`src/rtl/i2c_regbridge_if.sv`:
```
// Signal bundle between i2c_regbridge, its i2cslv instance and the local register client.
// The master modport is the bridge's view; the slave modport is the surrounding logic's view.
interface i2c_regbridge_if;
   logic       s_ack;
   logic       s_dir;
   logic [6:0] s_dev;
   logic [7:0] s_in;
   logic       s_start;
   logic       s_stop;
   logic       s_ok;
   logic [7:0] s_out;
   logic       reg_req;
   logic       reg_we;
   logic [7:0] reg_addr;
   logic [7:0] reg_wdata;
   logic [7:0] reg_rdata;
   logic       reg_ack;
   logic       err;

   modport master (
      input  s_ack, s_dir, s_dev, s_in, s_start, s_stop, reg_rdata, reg_ack,
      output s_ok, s_out, reg_req, reg_we, reg_addr, reg_wdata, err
   );

   modport slave (
      output s_ack, s_dir, s_dev, s_in, s_start, s_stop, reg_rdata, reg_ack,
      input  s_ok, s_out, reg_req, reg_we, reg_addr, reg_wdata, err
   );
endinterface

```
`src/rtl/i2c_regbridge.sv`:
```
// EEPROM-style I2C register target: turns i2cslv ack/start/stop strobes into pointer updates
// and single-beat register bus requests, and supplies the next byte to transmit.
module i2c_regbridge #(
   parameter logic [6:0] DEV_ADDR = 7'h50,
   parameter int         TIMEOUT  = 255
) (
   input  logic            clk,
   input  logic            reset,
   input  logic            en,
   i2c_regbridge_if.master bus
);

   localparam int TW = $clog2(TIMEOUT + 1);
   localparam logic [TW-1:0] TLAST = TW'(TIMEOUT - 1);

   typedef enum logic [2:0] {
      PH_IDLE,
      PH_ADDR,
      PH_PTR,
      PH_WDATA,
      PH_RDATA
   } phase_e;

   phase_e          phase_q, phase_d;
   logic [7:0]      ptr_q, ptr_d;
   logic            ack_q;
   logic [TW-1:0]   timer_q, timer_d;
   logic [7:0]      s_out_q, s_out_d;
   logic            req_q, req_d;
   logic            we_q, we_d;
   logic [7:0]      addr_q, addr_d;
   logic [7:0]      wdata_q, wdata_d;
   logic            err_q, err_d;

   logic            ackr;
   logic            issue;
   logic            issue_we;
   logic [7:0]      issue_addr;

   assign ackr = bus.s_ack & ~ack_q;

   assign bus.s_ok      = en & (bus.s_dev == DEV_ADDR);
   assign bus.s_out     = s_out_q;
   assign bus.reg_req   = req_q;
   assign bus.reg_we    = we_q;
   assign bus.reg_addr  = addr_q;
   assign bus.reg_wdata = wdata_q;
   assign bus.err       = err_q;

   // Phase sequencing; every byte boundary is marked by the rising edge of s_ack.
   always_comb begin
      phase_d    = phase_q;
      ptr_d      = ptr_q;
      issue      = 1'b0;
      issue_we   = 1'b0;
      issue_addr = ptr_q;
      if (bus.s_start) begin
         phase_d = PH_ADDR;
      end else if (bus.s_stop) begin
         phase_d = PH_IDLE;
      end else if (ackr) begin
         case (phase_q)
            PH_ADDR: begin
               // A mismatched address is NACKed by i2cslv; nothing here may change.
               if (!bus.s_ok) begin
                  phase_d = PH_IDLE;
               end else if (bus.s_dir) begin
                  phase_d = PH_RDATA;
                  issue   = 1'b1;
               end else begin
                  phase_d = PH_PTR;
               end
            end
            PH_PTR: begin
               ptr_d   = bus.s_in;
               phase_d = PH_WDATA;
            end
            PH_WDATA: begin
               issue    = 1'b1;
               issue_we = 1'b1;
               ptr_d    = ptr_q + 8'd1;
            end
            PH_RDATA: begin
               issue      = 1'b1;
               issue_addr = ptr_q + 8'd1;
               ptr_d      = ptr_q + 8'd1;
            end
            default: ;
         endcase
      end
   end

   // Register bus: one outstanding request; reads are bounded by the timer, writes are not.
   always_comb begin
      s_out_d = s_out_q;
      req_d   = req_q;
      we_d    = we_q;
      addr_d  = addr_q;
      wdata_d = wdata_q;
      timer_d = timer_q;
      err_d   = 1'b0;
      if (req_q) begin
         if (bus.reg_ack) begin
            req_d = 1'b0;
            if (!we_q) s_out_d = bus.reg_rdata;
         end else if (!we_q) begin
            if (timer_q == TLAST) begin
               req_d   = 1'b0;
               s_out_d = 8'hFF;
               err_d   = 1'b1;
            end else begin
               timer_d = timer_q + 1'b1;
            end
         end
         if (issue) err_d = 1'b1;
      end else if (issue) begin
         req_d   = 1'b1;
         we_d    = issue_we;
         addr_d  = issue_addr;
         timer_d = '0;
         if (issue_we) wdata_d = bus.s_in;
      end
   end

   always_ff @(posedge clk or posedge reset) begin
      if (reset) begin
         phase_q <= PH_IDLE;
         ptr_q   <= 8'h00;
         ack_q   <= 1'b0;
         timer_q <= '0;
         s_out_q <= 8'hFF;
         req_q   <= 1'b0;
         we_q    <= 1'b0;
         addr_q  <= 8'h00;
         wdata_q <= 8'h00;
         err_q   <= 1'b0;
      end else begin
         phase_q <= phase_d;
         ptr_q   <= ptr_d;
         ack_q   <= bus.s_ack;
         timer_q <= timer_d;
         s_out_q <= s_out_d;
         req_q   <= req_d;
         we_q    <= we_d;
         addr_q  <= addr_d;
         wdata_q <= wdata_d;
         err_q   <= err_d;
      end
   end

endmodule

```
`src/flat_wrapper.sv`:
```
// flat-port wrapper written by rule: the top's interface ports become plain ports
module i2c_regbridge_flat 
#(
   parameter logic [6:0] DEV_ADDR = 7'h50,
   parameter int         TIMEOUT  = 255
)
  (clk, reset, en, bus_s_ack, bus_s_dir, bus_s_dev, bus_s_in, bus_s_start, bus_s_stop, bus_reg_rdata, bus_reg_ack, bus_s_ok, bus_s_out, bus_reg_req, bus_reg_we, bus_reg_addr, bus_reg_wdata, bus_err);
  i2c_regbridge_if bus_i ();
  input  logic clk;
  input  logic reset;
  input  logic en;
  input wire logic [$bits(bus_i.s_ack)-1:0] bus_s_ack;
  input wire logic [$bits(bus_i.s_dir)-1:0] bus_s_dir;
  input wire logic [$bits(bus_i.s_dev)-1:0] bus_s_dev;
  input wire logic [$bits(bus_i.s_in)-1:0] bus_s_in;
  input wire logic [$bits(bus_i.s_start)-1:0] bus_s_start;
  input wire logic [$bits(bus_i.s_stop)-1:0] bus_s_stop;
  input wire logic [$bits(bus_i.reg_rdata)-1:0] bus_reg_rdata;
  input wire logic [$bits(bus_i.reg_ack)-1:0] bus_reg_ack;
  output wire logic [$bits(bus_i.s_ok)-1:0] bus_s_ok;
  output wire logic [$bits(bus_i.s_out)-1:0] bus_s_out;
  output wire logic [$bits(bus_i.reg_req)-1:0] bus_reg_req;
  output wire logic [$bits(bus_i.reg_we)-1:0] bus_reg_we;
  output wire logic [$bits(bus_i.reg_addr)-1:0] bus_reg_addr;
  output wire logic [$bits(bus_i.reg_wdata)-1:0] bus_reg_wdata;
  output wire logic [$bits(bus_i.err)-1:0] bus_err;
  assign bus_i.s_ack = bus_s_ack;
  assign bus_i.s_dir = bus_s_dir;
  assign bus_i.s_dev = bus_s_dev;
  assign bus_i.s_in = bus_s_in;
  assign bus_i.s_start = bus_s_start;
  assign bus_i.s_stop = bus_s_stop;
  assign bus_i.reg_rdata = bus_reg_rdata;
  assign bus_i.reg_ack = bus_reg_ack;
  assign bus_s_ok = bus_i.s_ok;
  assign bus_s_out = bus_i.s_out;
  assign bus_reg_req = bus_i.reg_req;
  assign bus_reg_we = bus_i.reg_we;
  assign bus_reg_addr = bus_i.reg_addr;
  assign bus_reg_wdata = bus_i.reg_wdata;
  assign bus_err = bus_i.err;
  i2c_regbridge #(.DEV_ADDR(DEV_ADDR), .TIMEOUT(TIMEOUT)) u_core (.clk(clk), .reset(reset), .en(en), .bus(bus_i));
endmodule
```
`config.mk`:
```
export PLATFORM = ihp-sg13g2
export DESIGN_NAME = i2c_regbridge_flat
export DESIGN_NICKNAME = d
export VERILOG_FILES = /design/src/rtl/i2c_regbridge_if.sv /design/src/rtl/i2c_regbridge.sv /design/src/flat_wrapper.sv
export SDC_FILE = /design/constraint.sdc
export NUM_CORES = 1
export LEC_CHECK = 0
export BUFFER_PORTS_ARGS = -buffer_cell sg13g2_buf_1
export CORE_MARGIN = 20
export CORE_UTILIZATION = 28
export CTS_BUF_LIST = sg13g2_buf_16
export DETAILED_ROUTE_END_ITERATION = 6
export GPL_ROUTABILITY_DRIVEN = 0
export PLACE_DENSITY = 0.45
export SLEW_MARGIN = 5
export SYNTH_ARGS = -nofsm -noshare
export SYNTH_HDL_FRONTEND = slang
export SYNTH_SLANG_ARGS = --single-unit
```
`constraint.sdc`:
```
create_clock -name clk -period 2.1 [get_ports clk]
set_input_delay 0.42 -clock clk [delete_from_list [all_inputs] [get_ports clk]]
set_output_delay 0.42 -clock clk [all_outputs]
set_load 0.1 [all_outputs]
```
==> impl_metrics.yaml, run 1 <==
clock_tree:
  clock_tree.root_cell: "buf_16"
  insertion_delay_ps: 160
  postCtsSetupRepairBufs: 0
  cts_tree: "built"
  cts_buffers: 9
  clk_pin_slew_ps: 20
  clockBufferDepth: 2
  clock-sinks: 47
  cts_max_level: 3
  postCtsHoldBufs: 0
  cts_resized: 0
placed_design:
  place_ws_ps: 504
  io_buffers: 58
  dpl-instance-area_sq_um: 4700
  hpwlAfterDp_microns: 6650
  dpl.cell_count: 314
synthesis:
  syn_area_sq_um: 4230
  yosys.area.top_type: "dfrbpq_1"
  syn_nets: 275
  synth_common_cells: "47 x dfrbpq_1, 33 x o21ai_1, 30 x nand2_1, 19 x inv_1, 12 x xnor2_1"
  yosys.area.top_type_share: 0.544
  yosysMostFrequentCell: "dfrbpq_1"
  ys_ff_latch: 47
  ys.flop_type: "dfrbpq_1"
  ys_warn_count: 1
  ys_top_cells_by_area: "dfrbpq_1 54%, o21ai_1 7.1%, nand2_1 5.1%"
  syn_avg_cell_area_sq_um: 17.3
  seq_area_frac_synth: 0.544
  synth_cell_types: 29
  synthCells: 244
setup_path:
  r2r_start: "u_core.phase_q[2]"
  path_max_fanout: 2
  critPathTopFamily: "simple AND/OR/NAND/NOR gates"
  crit_path_max_incr_delay_ps: 260
  reg2reg_slack_ps: 760
  cp_cell_sequence: "buf_1, or4_1, nor3_1, buf_2"
  reg2reg_to: "u_core.timer_q[0]"
  arrival_ps: 1120
  crit_type: "input pin to output pin"
  end_kind: "output pin"
  critical_path_required_ps: 1680
  crit_buf_inv: 2
  cp_slowest_cell: "buf_2"
  critPathLaunchType: "input pin"
  reg2regPathDepth: 7
final_layout:
  fillers: 933
  syn_to_final_growth_pct: 20.8
  diodes: 0
  fin_area_sq_um: 5110
  multi_input_area_sq_um: 1720
  fin_nets: 356
  drive_gt1_frac: 0.0432
  seqCellArea_sq_um: 2300
  stdcell_count: 324
timing:
  holdWs_ps: 278
  finalMaxSlewViolations: 0
  skew_ps: 4.24
  post-route-period-util: 0.735
  fin_tns_setup_ps: 0
  period_minus_slack_ps: 1540
  slew_headroom: 0.829
  report.final.setup_viol: 0
  rsz0062_at_grt: "false"
  hold_viol: 0
  fmax_mhz: 647
  worst_pin_slew_ps: 430
  drv_fanout: 0
  layout_setup_ws_ps: 556
power_and_ir_drop:
  p_int_mw: 1.85
  p_switching_mw: 0.304
  powerDensity_nw_per_um2: 422
  leakage_nw: 601
  combPwrFrac: 0.023
  p_seq_frac: 0.563
  irDropWorstVdd_mv: 8.64
  switching_share: 0.141
  p_clk_frac: 0.414
drt:
  dr.pass1.iters: 4
  wirelength_microns: 8230
  wl_per_cell_microns: 25.4
  ant_nets: 0
  via_per_inst: 5.73
  drc_errors: 0
  wl_metal3_microns: 3770
  dr_wl_metal4_microns: 49
  drt_iter0_drc: 68
  wl_metal2_microns: 4400
  via_count: 1858
floorplanning:
  top_level_ports: 59
  rows: 31
  chipHeight_microns: 163
  die_w_microns: 163
  die_area_sq_um: 26500
  start_util: 0.295
  taps: 0
  coreArea_sq_um: 14300
run:
  max_cap_viol_count: 0
global_route:
  grt_pass1_wl_microns: 12700
  grt_overflow_total: 0
  grt_pass1_vias: 1983
  grt_util_all_layers: 0.0435
  antenna_found_initial: 0
  grt_max_degree: 9
min_path:
  min_from: "u_core.bus.reg_addr[0]"
  worstHoldPathType: "register to register"
  min_to: "u_core.bus.reg_addr[0]"
  hold_path_depth: 2
outcome:
  outcome: "complete, no violations"
## worst register-to-register path, stage delays in order, from the launching register on
cell and delay (ps):
dfrbpq_1 180, buf_1 140, nor2b_1 90, mux2_1 140, o21ai_1 280, buf_1 230, nand3b_1 110, o21ai_1 40
## layer usage
metal   global-route usage  part of all wire  vias up
Metal1                   -                 -     1020
Metal3              0.0729              0.46        4
Metal2               0.105              0.54      834
Metal5                   0                 0        -
Metal4                   0            0.0060        0
## metrics by stage
| stage | utilization | power [mW] |
|---|---|---|
| 2_1_floorplan | - | 1.25 |
| 3_3_place_gp | 0.328 | 1.27 |
| 3_5_place_dp | 0.328 | 1.28 |
| 4_1_cts | 0.356 | 2.18 |
| 5_1_grt | 0.356 | 2.22 |
| 6_report | 0.356 | 2.16 |
## cells in the final DEF, fill, tap and decap left out, drive strengths merged
master	Yosys	final
nand4	3	3
buf	8	87
mux2	10	10
dfrbpq	47	47
and4	2	2
xnor2	12	12
a221oi	1	1
nor3	4	4
inv	19	20
a22oi	4	4
or4	1	1
o21ai	33	33
and3	1	1
a21oi	9	9
nand3	8	8
xor2	2	2
nor4	5	5
and2	8	8
nand3b	5	5
nor2	11	11
nand2b	9	9
nor2b	11	11
nand2	30	30
or2	1	1
## logic make-up (layout without fill, tap and decap cells)
kind of cell              count (synthesis)  in the layout  share of synthesized area
AOI/OAI and AO/OA                        47             47                      0.104
xor gates and xnor gates                 14             14                     0.0480
buffers and inverters                    27            107                     0.0485
DFF                                      47             47                      0.544
muxes                                    10             10                     0.0433
and+or+nand+nor                          99             99                      0.212
## flip-flops by register name (all words and copies together) (netlist names)
| register | count |
|---|---|
| u_core.bus.reg_addr | 8 |
| u_core.bus.reg_wdata | 8 |
| u_core.bus.s_out | 8 |
| u_core.ptr_q | 8 |
| u_core.timer_q | 8 |
| u_core.phase_q | 3 |
| u_core.ack_q | 1 |
| u_core.bus.err | 1 |
| u_core.bus.reg_req | 1 |
| u_core.bus.reg_we | 1 |
## worst max-delay path by stage
stage	startpoint	endpoint	slack, ps	cells past startpoint
after detailed placement	bus_s_dev[5]	u_core.timer_q[0]	500	7
after floorplan	bus_s_dev[5]	u_core.phase_q[1]	60	4
after global routing	bus_s_dev[5]	bus_s_ok	500	4
after global placement	bus_s_dev[5]	u_core.bus.reg_addr[6]	530	6
final	bus_s_dev[5]	bus_s_ok	560	4
after CTS	bus_s_dev[5]	bus_s_ok	550	4
## power groups by stage
stage	Clock, mW	Sequential (mW)	Combinational, mW
after floorplan	0	1.23	0.0232
after global placement	0	1.23	0.0500
after detailed placement	0	1.22	0.0506
after CTS	0.914	1.22	0.0507
after global routing	0.944	1.22	0.0558
final	0.894	1.22	0.0497
## layout make-up
| cell class | count | share of cell area |
|---|---|---|
| repair buffers | 78 | 0.111 |
| clock buffers | 9 | 0.0798 |
| multi-input cells | 170 | 0.337 |
| inverters | 19 | 0.0202 |
| clock inverters | 1 | 0.00106 |
| flip-flops and latches | 47 | 0.450 |
No activity file was read; power rests on OpenSTA's default activity.
==> inputs of run 2 (changes only) <==
--- a/config.mk
+++ b/config.mk
@@ -5,6 +5,7 @@
 export SDC_FILE = /design/constraint.sdc
 export NUM_CORES = 1
 export LEC_CHECK = 0
+export ABC_AREA = 1
 export BUFFER_PORTS_ARGS = -buffer_cell sg13g2_buf_1
 export CORE_MARGIN = 20
 export CORE_UTILIZATION = 28
==> constraint.sdc (replaced) <==
create_clock -name clk -period 1.45 [get_ports clk]
set_input_delay 0.29 -clock clk [delete_from_list [all_inputs] [get_ports clk]]
set_output_delay 0.29 -clock clk [all_outputs]
set_load 0.1 [all_outputs]
==> run 2 against run 1 <==
  * Highest routed layer unchanged
  * Clock-buffer cell count is the same
  * Largest cell class unchanged
  * Worst setup slack lost 300 ps
  * Clock skew grew 1.5 ps
  * Critical path type is now input pin to register
  * Critical path depth grew 6
  * Total power grew 47%
  * Register-to-register slack lost 440 ps
  * Non-clock buffer count shrank 1
  * Hold slack lost 33 ps
==> impl_metrics.yaml, run 2 <==
clock_tree:
  clock_tree.root_cell: "buf_16"
  clockBufferDepth: 2
  insertion_delay_ps: 160
  clk_pin_slew_ps: 20
  postCtsSetupRepairBufs: 0
  clock-sinks: 47
  cts_max_level: 3
  postCtsHoldBufs: 0
  cts_resized: 0
  cts_buffers: 9
  cts_tree: "built"
setup_path:
  critPathLaunchType: "input pin"
  arrival_ps: 1250
  crit_type: "input pin to register"
  path_max_fanout: 8
  crit_path_max_incr_delay_ps: 140
  end_kind: "register"
  cp_slowest_cell: "nand2_2"
  cp_cell_sequence: "buf_1, nor2_1, nand2_1, nor2_1, nand3_1, nand2_2, nand2_2, nand2_2, nand2_1, nand2_1"
  critical_path_required_ps: 1500
timing:
  hold_viol: 0
  holdWs_ps: 244
  post-route-period-util: 0.827
  period_minus_slack_ps: 1200
  fin_tns_setup_ps: 0
  worst_pin_slew_ps: 447
  finalMaxSlewViolations: 0
  skew_ps: 5.78
  rsz0062_at_grt: "false"
  fmax_mhz: 834
  slew_headroom: 0.822
  drv_fanout: 0
  report.final.setup_viol: 0
synthesis:
  seq_area_frac_synth: 0.514
  yosysMostFrequentCell: "nand2_1"
  yosys.area.top_type: "dfrbpq_1"
  yosys.area.top_type_share: 0.514
  synth_cell_types: 26
  syn_nets: 338
  synth_common_cells: "69 x nand2_1, 47 x dfrbpq_1, 45 x inv_1, 36 x o21ai_1, 28 x nor2_1"
  ys_ff_latch: 47
  ys_warn_count: 1
  ys.flop_type: "dfrbpq_1"
  syn_area_sq_um: 4480
  syn_avg_cell_area_sq_um: 14.6
  synthCells: 307
  ys_top_cells_by_area: "dfrbpq_1 51%, nand2_1 11%, o21ai_1 7.3%"
floorplanning:
  taps: 0
  die_area_sq_um: 27700
  die_w_microns: 166
  coreArea_sq_um: 15300
  top_level_ports: 59
  start_util: 0.293
  rows: 32
  chipHeight_microns: 166
drt:
  via_per_inst: 5.53
  wirelength_microns: 9160
  wl_per_cell_microns: 23.5
  drt_iter0_drc: 89
  dr.pass1.iters: 4
  via_count: 2157
  drc_errors: 0
  ant_nets: 0
placed_design:
  dpl-instance-area_sq_um: 5100
  io_buffers: 58
  dpl.cell_count: 380
  hpwlAfterDp_microns: 7150
power_and_ir_drop:
  p_switching_mw: 0.488
  p_clk_frac: 0.407
  total_power_mw: 3.18
  powerDensity_nw_per_um2: 578
  leakage_nw: 628
  p_seq_frac: 0.551
  switching_share: 0.153
  irDropWorstVdd_mv: 14.0
  combPwrFrac: 0.042
  p_int_mw: 2.70
final_layout:
  fillers: 1031
  syn_to_final_growth_pct: 23.1
  diodes: 0
  fin_nets: 422
  stdcell_count: 390
  final_common_cell: "nand2_1"
  mostFrequentLayoutCells: "69 x nand2_1, 66 x buf_1, 47 x dfrbpq_1"
  fin_area_sq_um: 5510
  drive_gt1_frac: 0.105
min_path:
  worstHoldPathType: "input pin to register"
global_route:
  grt_util_all_layers: 0.0474
  antenna_found_initial: 0
  grt_max_degree: 9
  grt_pass1_wl_microns: 14800
  grt_overflow_total: 0
  grt_pass1_vias: 2298
outcome:
  outcome: "complete, no violations"
run:
  max_cap_viol_count: 0
==> run 2: changes by cell type after synthesis, sizes merged, moves of 7 or more <==
cell    change
nand2      +47
inv        +32
nor2       +19
nand3      +10
nor2b       -8
xnor2       -8
and2        -7
nand2b      -7
==> run 2: final cells by class <==
| cell class | instances | area [sq um] | area share |
|---|---|---|---|
| Sequential cell | 47 | 2300 | 0.418 |
| Multi-Input combinational cell | 205 | 1830 | 0.332 |
| Timing Repair Buffer | 77 | 664 | 0.120 |
| Clock buffer | 9 | 408 | 0.0741 |
| Inverter | 51 | 299 | 0.0543 |
| Clock inverter | 1 | 5.44 | 0.000987 |
==> run 2: critical path, delay by kind of cell <==
kind          cells  cell delay [ps]
buf+inv           1               90
simple gates      9              880
==> run 2: path summary, 6_finish.rpt <==
kind,startpoint,end,slack (ps),cells past startpoint
max in group asynchronous,reset,u_core.bus.reg_wdata[0],650,4
worst min-delay path,bus_s_ack,u_core.ack_q,240,1
worst max-delay path,bus_s_start,u_core.timer_q[4],250,10
min in group asynchronous,reset,u_core.bus.reg_addr[2],530,2
worst min register to register,u_core.bus.reg_addr[5],u_core.bus.reg_addr[5],280,2
worst max register to register,u_core.ack_q,u_core.timer_q[4],320,9
==> run 2: power by group through the flow <==
stage	Sequential, mW	Combinational, mW	Clock, mW
CTS	1.75	0.137	1.32
global route	1.75	0.151	1.37
finish	1.75	0.134	1.30
detailed placement	1.77	0.136	0
global placement	1.77	0.134	0
floorplan	1.79	0.0549	0
==> run 2: routing by layer <==
metal	wire [microns]	vias up	global-route usage
Metal1	-	1187	-
Metal2	4840	951	0.117
Metal3	4200	19	0.0774
Metal4	110	0	0
Metal5	0	-	0
==> run 2: metrics by stage <==
| stage | worst slack, ps | utilization |
|---|---|---|
| after global placement | 97.7 | 0.334 |
| after CTS | 251 | 0.361 |
| after detailed placement | 70.9 | 0.334 |
| final | 251 | 0.361 |
| after global routing | 90.5 | 0.361 |
| after floorplan | 31.7 | - |
==> run 2: kinds of logic (layout without fill, tap and decap cells) <==
kind of cell              count (synthesis)  count (layout)  share of synthesized area
AOI/OAI and AO/OA                        48              48                      0.100
xor gates and xnor gates                  5               5                     0.0162
buffers and inverters                    55             138                     0.0774
DFF                                      47              47                      0.514
muxes                                     6               6                     0.0243
and+or+nand+nor                         146             146                      0.267
==> inputs of run 3 (changes only) <==
--- a/config.mk
+++ b/config.mk
@@ -5,14 +5,14 @@
 export SDC_FILE = /design/constraint.sdc
 export NUM_CORES = 1
 export LEC_CHECK = 0
-export ABC_AREA = 1
+export ABC_AREA = 0
 export BUFFER_PORTS_ARGS = -buffer_cell sg13g2_buf_1
 export CORE_MARGIN = 20
 export CORE_UTILIZATION = 28
 export CTS_BUF_LIST = sg13g2_buf_16
 export DETAILED_ROUTE_END_ITERATION = 6
 export GPL_ROUTABILITY_DRIVEN = 0
-export PLACE_DENSITY = 0.45
+export PLACE_DENSITY = 0.47
 export SLEW_MARGIN = 5
 export SYNTH_ARGS = -nofsm -noshare
 export SYNTH_HDL_FRONTEND = slang
==> constraint.sdc (replaced) <==
create_clock -name clk -period 1.1 [get_ports clk]
set_input_delay 0.22 -clock clk [delete_from_list [all_inputs] [get_ports clk]]
set_output_delay 0.22 -clock clk [all_outputs]
set_load 0.1 [all_outputs]
==> run 3 against run 2 <==
  * Sequential cell count is the same
  * Clock skew decreased by 4.0 ps
  * Highest routed layer unchanged
  * Final cell count shrank 5.9%
==> impl_metrics.yaml, run 3 (synthesized netlist as in run 1, its figures left out) <==
power_and_ir_drop:
  p_int_mw: 3.57
  p_clk_frac: 0.418
  p_seq_frac: 0.556
  irDropWorstVdd_mv: 14.8
  powerDensity_nw_per_um2: 746
  leakage_nw: 576
  switching_share: 0.145
  total_power_mw: 4.17
  combPwrFrac: 0.025
  p_switching_mw: 0.607
timing:
  fmax_mhz: 947
  report.final.setup_viol: 0
  fin_tns_setup_ps: 0
  hold_viol: 0
  holdWs_ps: 199
  slew_headroom: 0.869
  drv_fanout: 0
  post-route-period-util: 0.959
  worst_pin_slew_ps: 327
  skew_ps: 1.78
  finalMaxSlewViolations: 0
  layout_setup_ws_ps: 44.6
  rsz0062_at_grt: "true"
  period_minus_slack_ps: 1060
setup_path:
  crit_type: "input pin to output pin"
  critPathLaunchType: "input pin"
  arrival_ps: 840
  r2r_start: "u_core.phase_q[0]"
  reg2reg_slack_ps: 60
  reg2regPathDepth: 6
  path_max_fanout: 2
  critical_path_required_ps: 880
  end_kind: "output pin"
  startpoint: "bus_s_dev[5]"
final_layout:
  fin_util: 0.390
  mostFrequentLayoutCells: "71 x buf_1, 42 x dfrbpq_1, 34 x buf_2"
  stdcell_count: 367
  syn_to_final_growth_pct: 32.2
  fin_area_sq_um: 5590
  fin_nets: 393
  final_common_cell: "buf_1"
  drive_gt1_frac: 0.177
  diodes: 0
clock_tree:
  cts_buffers: 9
  cts_max_level: 3
  insertion_delay_ps: 160
  clockBufferDepth: 2
  clock_tree.root_cell: "buf_16"
  clock-sinks: 47
  cts_tree: "built"
  clk_pin_slew_ps: 20
floorplanning:
  rows: 31
  start_util: 0.295
  coreArea_sq_um: 14300
  die_area_sq_um: 26500
  top_level_ports: 59
  die_w_microns: 163
  taps: 0
  chipHeight_microns: 163
min_path:
  min_from: "bus_reg_rdata[6]"
  worstHoldPathType: "input pin to register"
  hold_path_depth: 2
placed_design:
  place_ws_ps: -101
  hpwlAfterDp_microns: 6760
  dpl-instance-area_sq_um: 5120
  io_buffers: 58
  dpl.cell_count: 349
global_route:
  grt_overflow_total: 0
  grt_max_degree: 9
  grt_pass1_vias: 2146
  grt_util_all_layers: 0.0452
  antenna_found_initial: 0
  grt_pass1_wl_microns: 13200
drt:
  drt_iter0_drc: 82
  wl_per_cell_microns: 22.7
  dr.pass1.iters: 4
  drc_errors: 0
  top_layer: "Metal4"
  ant_nets: 0
  dr_wl_metal4_microns: 30
  wl_metal3_microns: 3850
  wl_metal2_microns: 4460
  via_per_inst: 5.31
  wirelength_microns: 8340
  via_count: 1947
run:
  max_cap_viol_count: 0
outcome:
  outcome: "complete, no violations"
## run 3: cell count changes in the layout (fill, tap and decap cells not counted), moves of 8 or more
cell     delta
nor2b_1     +8
inv_1      -21
nand2_1    -39
nand3_1    -10
buf_2      +32
nor2_1     -17
nand2_2     -8
xnor2_1     +8
## run 3: what timing repair did
action,4_1_cts,5_1_grt
setup buffers,0,2
gates resized for setup,0,5
setup endpoints to repair,0,21
hold buffers,0,0
endpoints found under the hold margin,0,0
## run 3: area by class of cell
cell class / count / area [sq um]
repair buffers: 115 / 996
fillers: 922 / 8750
inverters: 19 / 105
multi-input cells: 170 / 1730
flip-flops and latches: 47 / 2310
clock buffers: 9 / 408
clock inverters: 7 / 38.1
## run 3: metal layers
metal,track usage,vias to the layer above
Metal4,0,0
Metal3,0.0755,6
Metal2,0.109,840
Metal5,0,-
Metal1,-,1101
## run 3: path summary, 6_finish.rpt
| kind | endpoint |
|---|---|
| max | bus_s_ok |
| min | u_core.bus.s_out[6] |
| max reg2reg | u_core.bus.reg_addr[7] |
| min reg2reg | u_core.bus.reg_addr[6] |
| max in group asynchronous | u_core.ptr_q[1] |
| min in group asynchronous | u_core.bus.reg_we |
## run 3: critical path, stage by stage
cell    delay, ps
buf_1          50
or4_1         220
buf_1          80
nor3_2        120
buf_8         150
## run 3: power groups by stage
stage                     Combinational (mW)  Clock (mW)  Sequential [mW]
final                                  0.106        1.74             2.32
after global routing                   0.120        1.84             2.32
after CTS                              0.108        1.78             2.32
after detailed placement               0.107           0             2.34
after global placement                 0.106           0             2.34
after floorplan                       0.0449           0             2.34
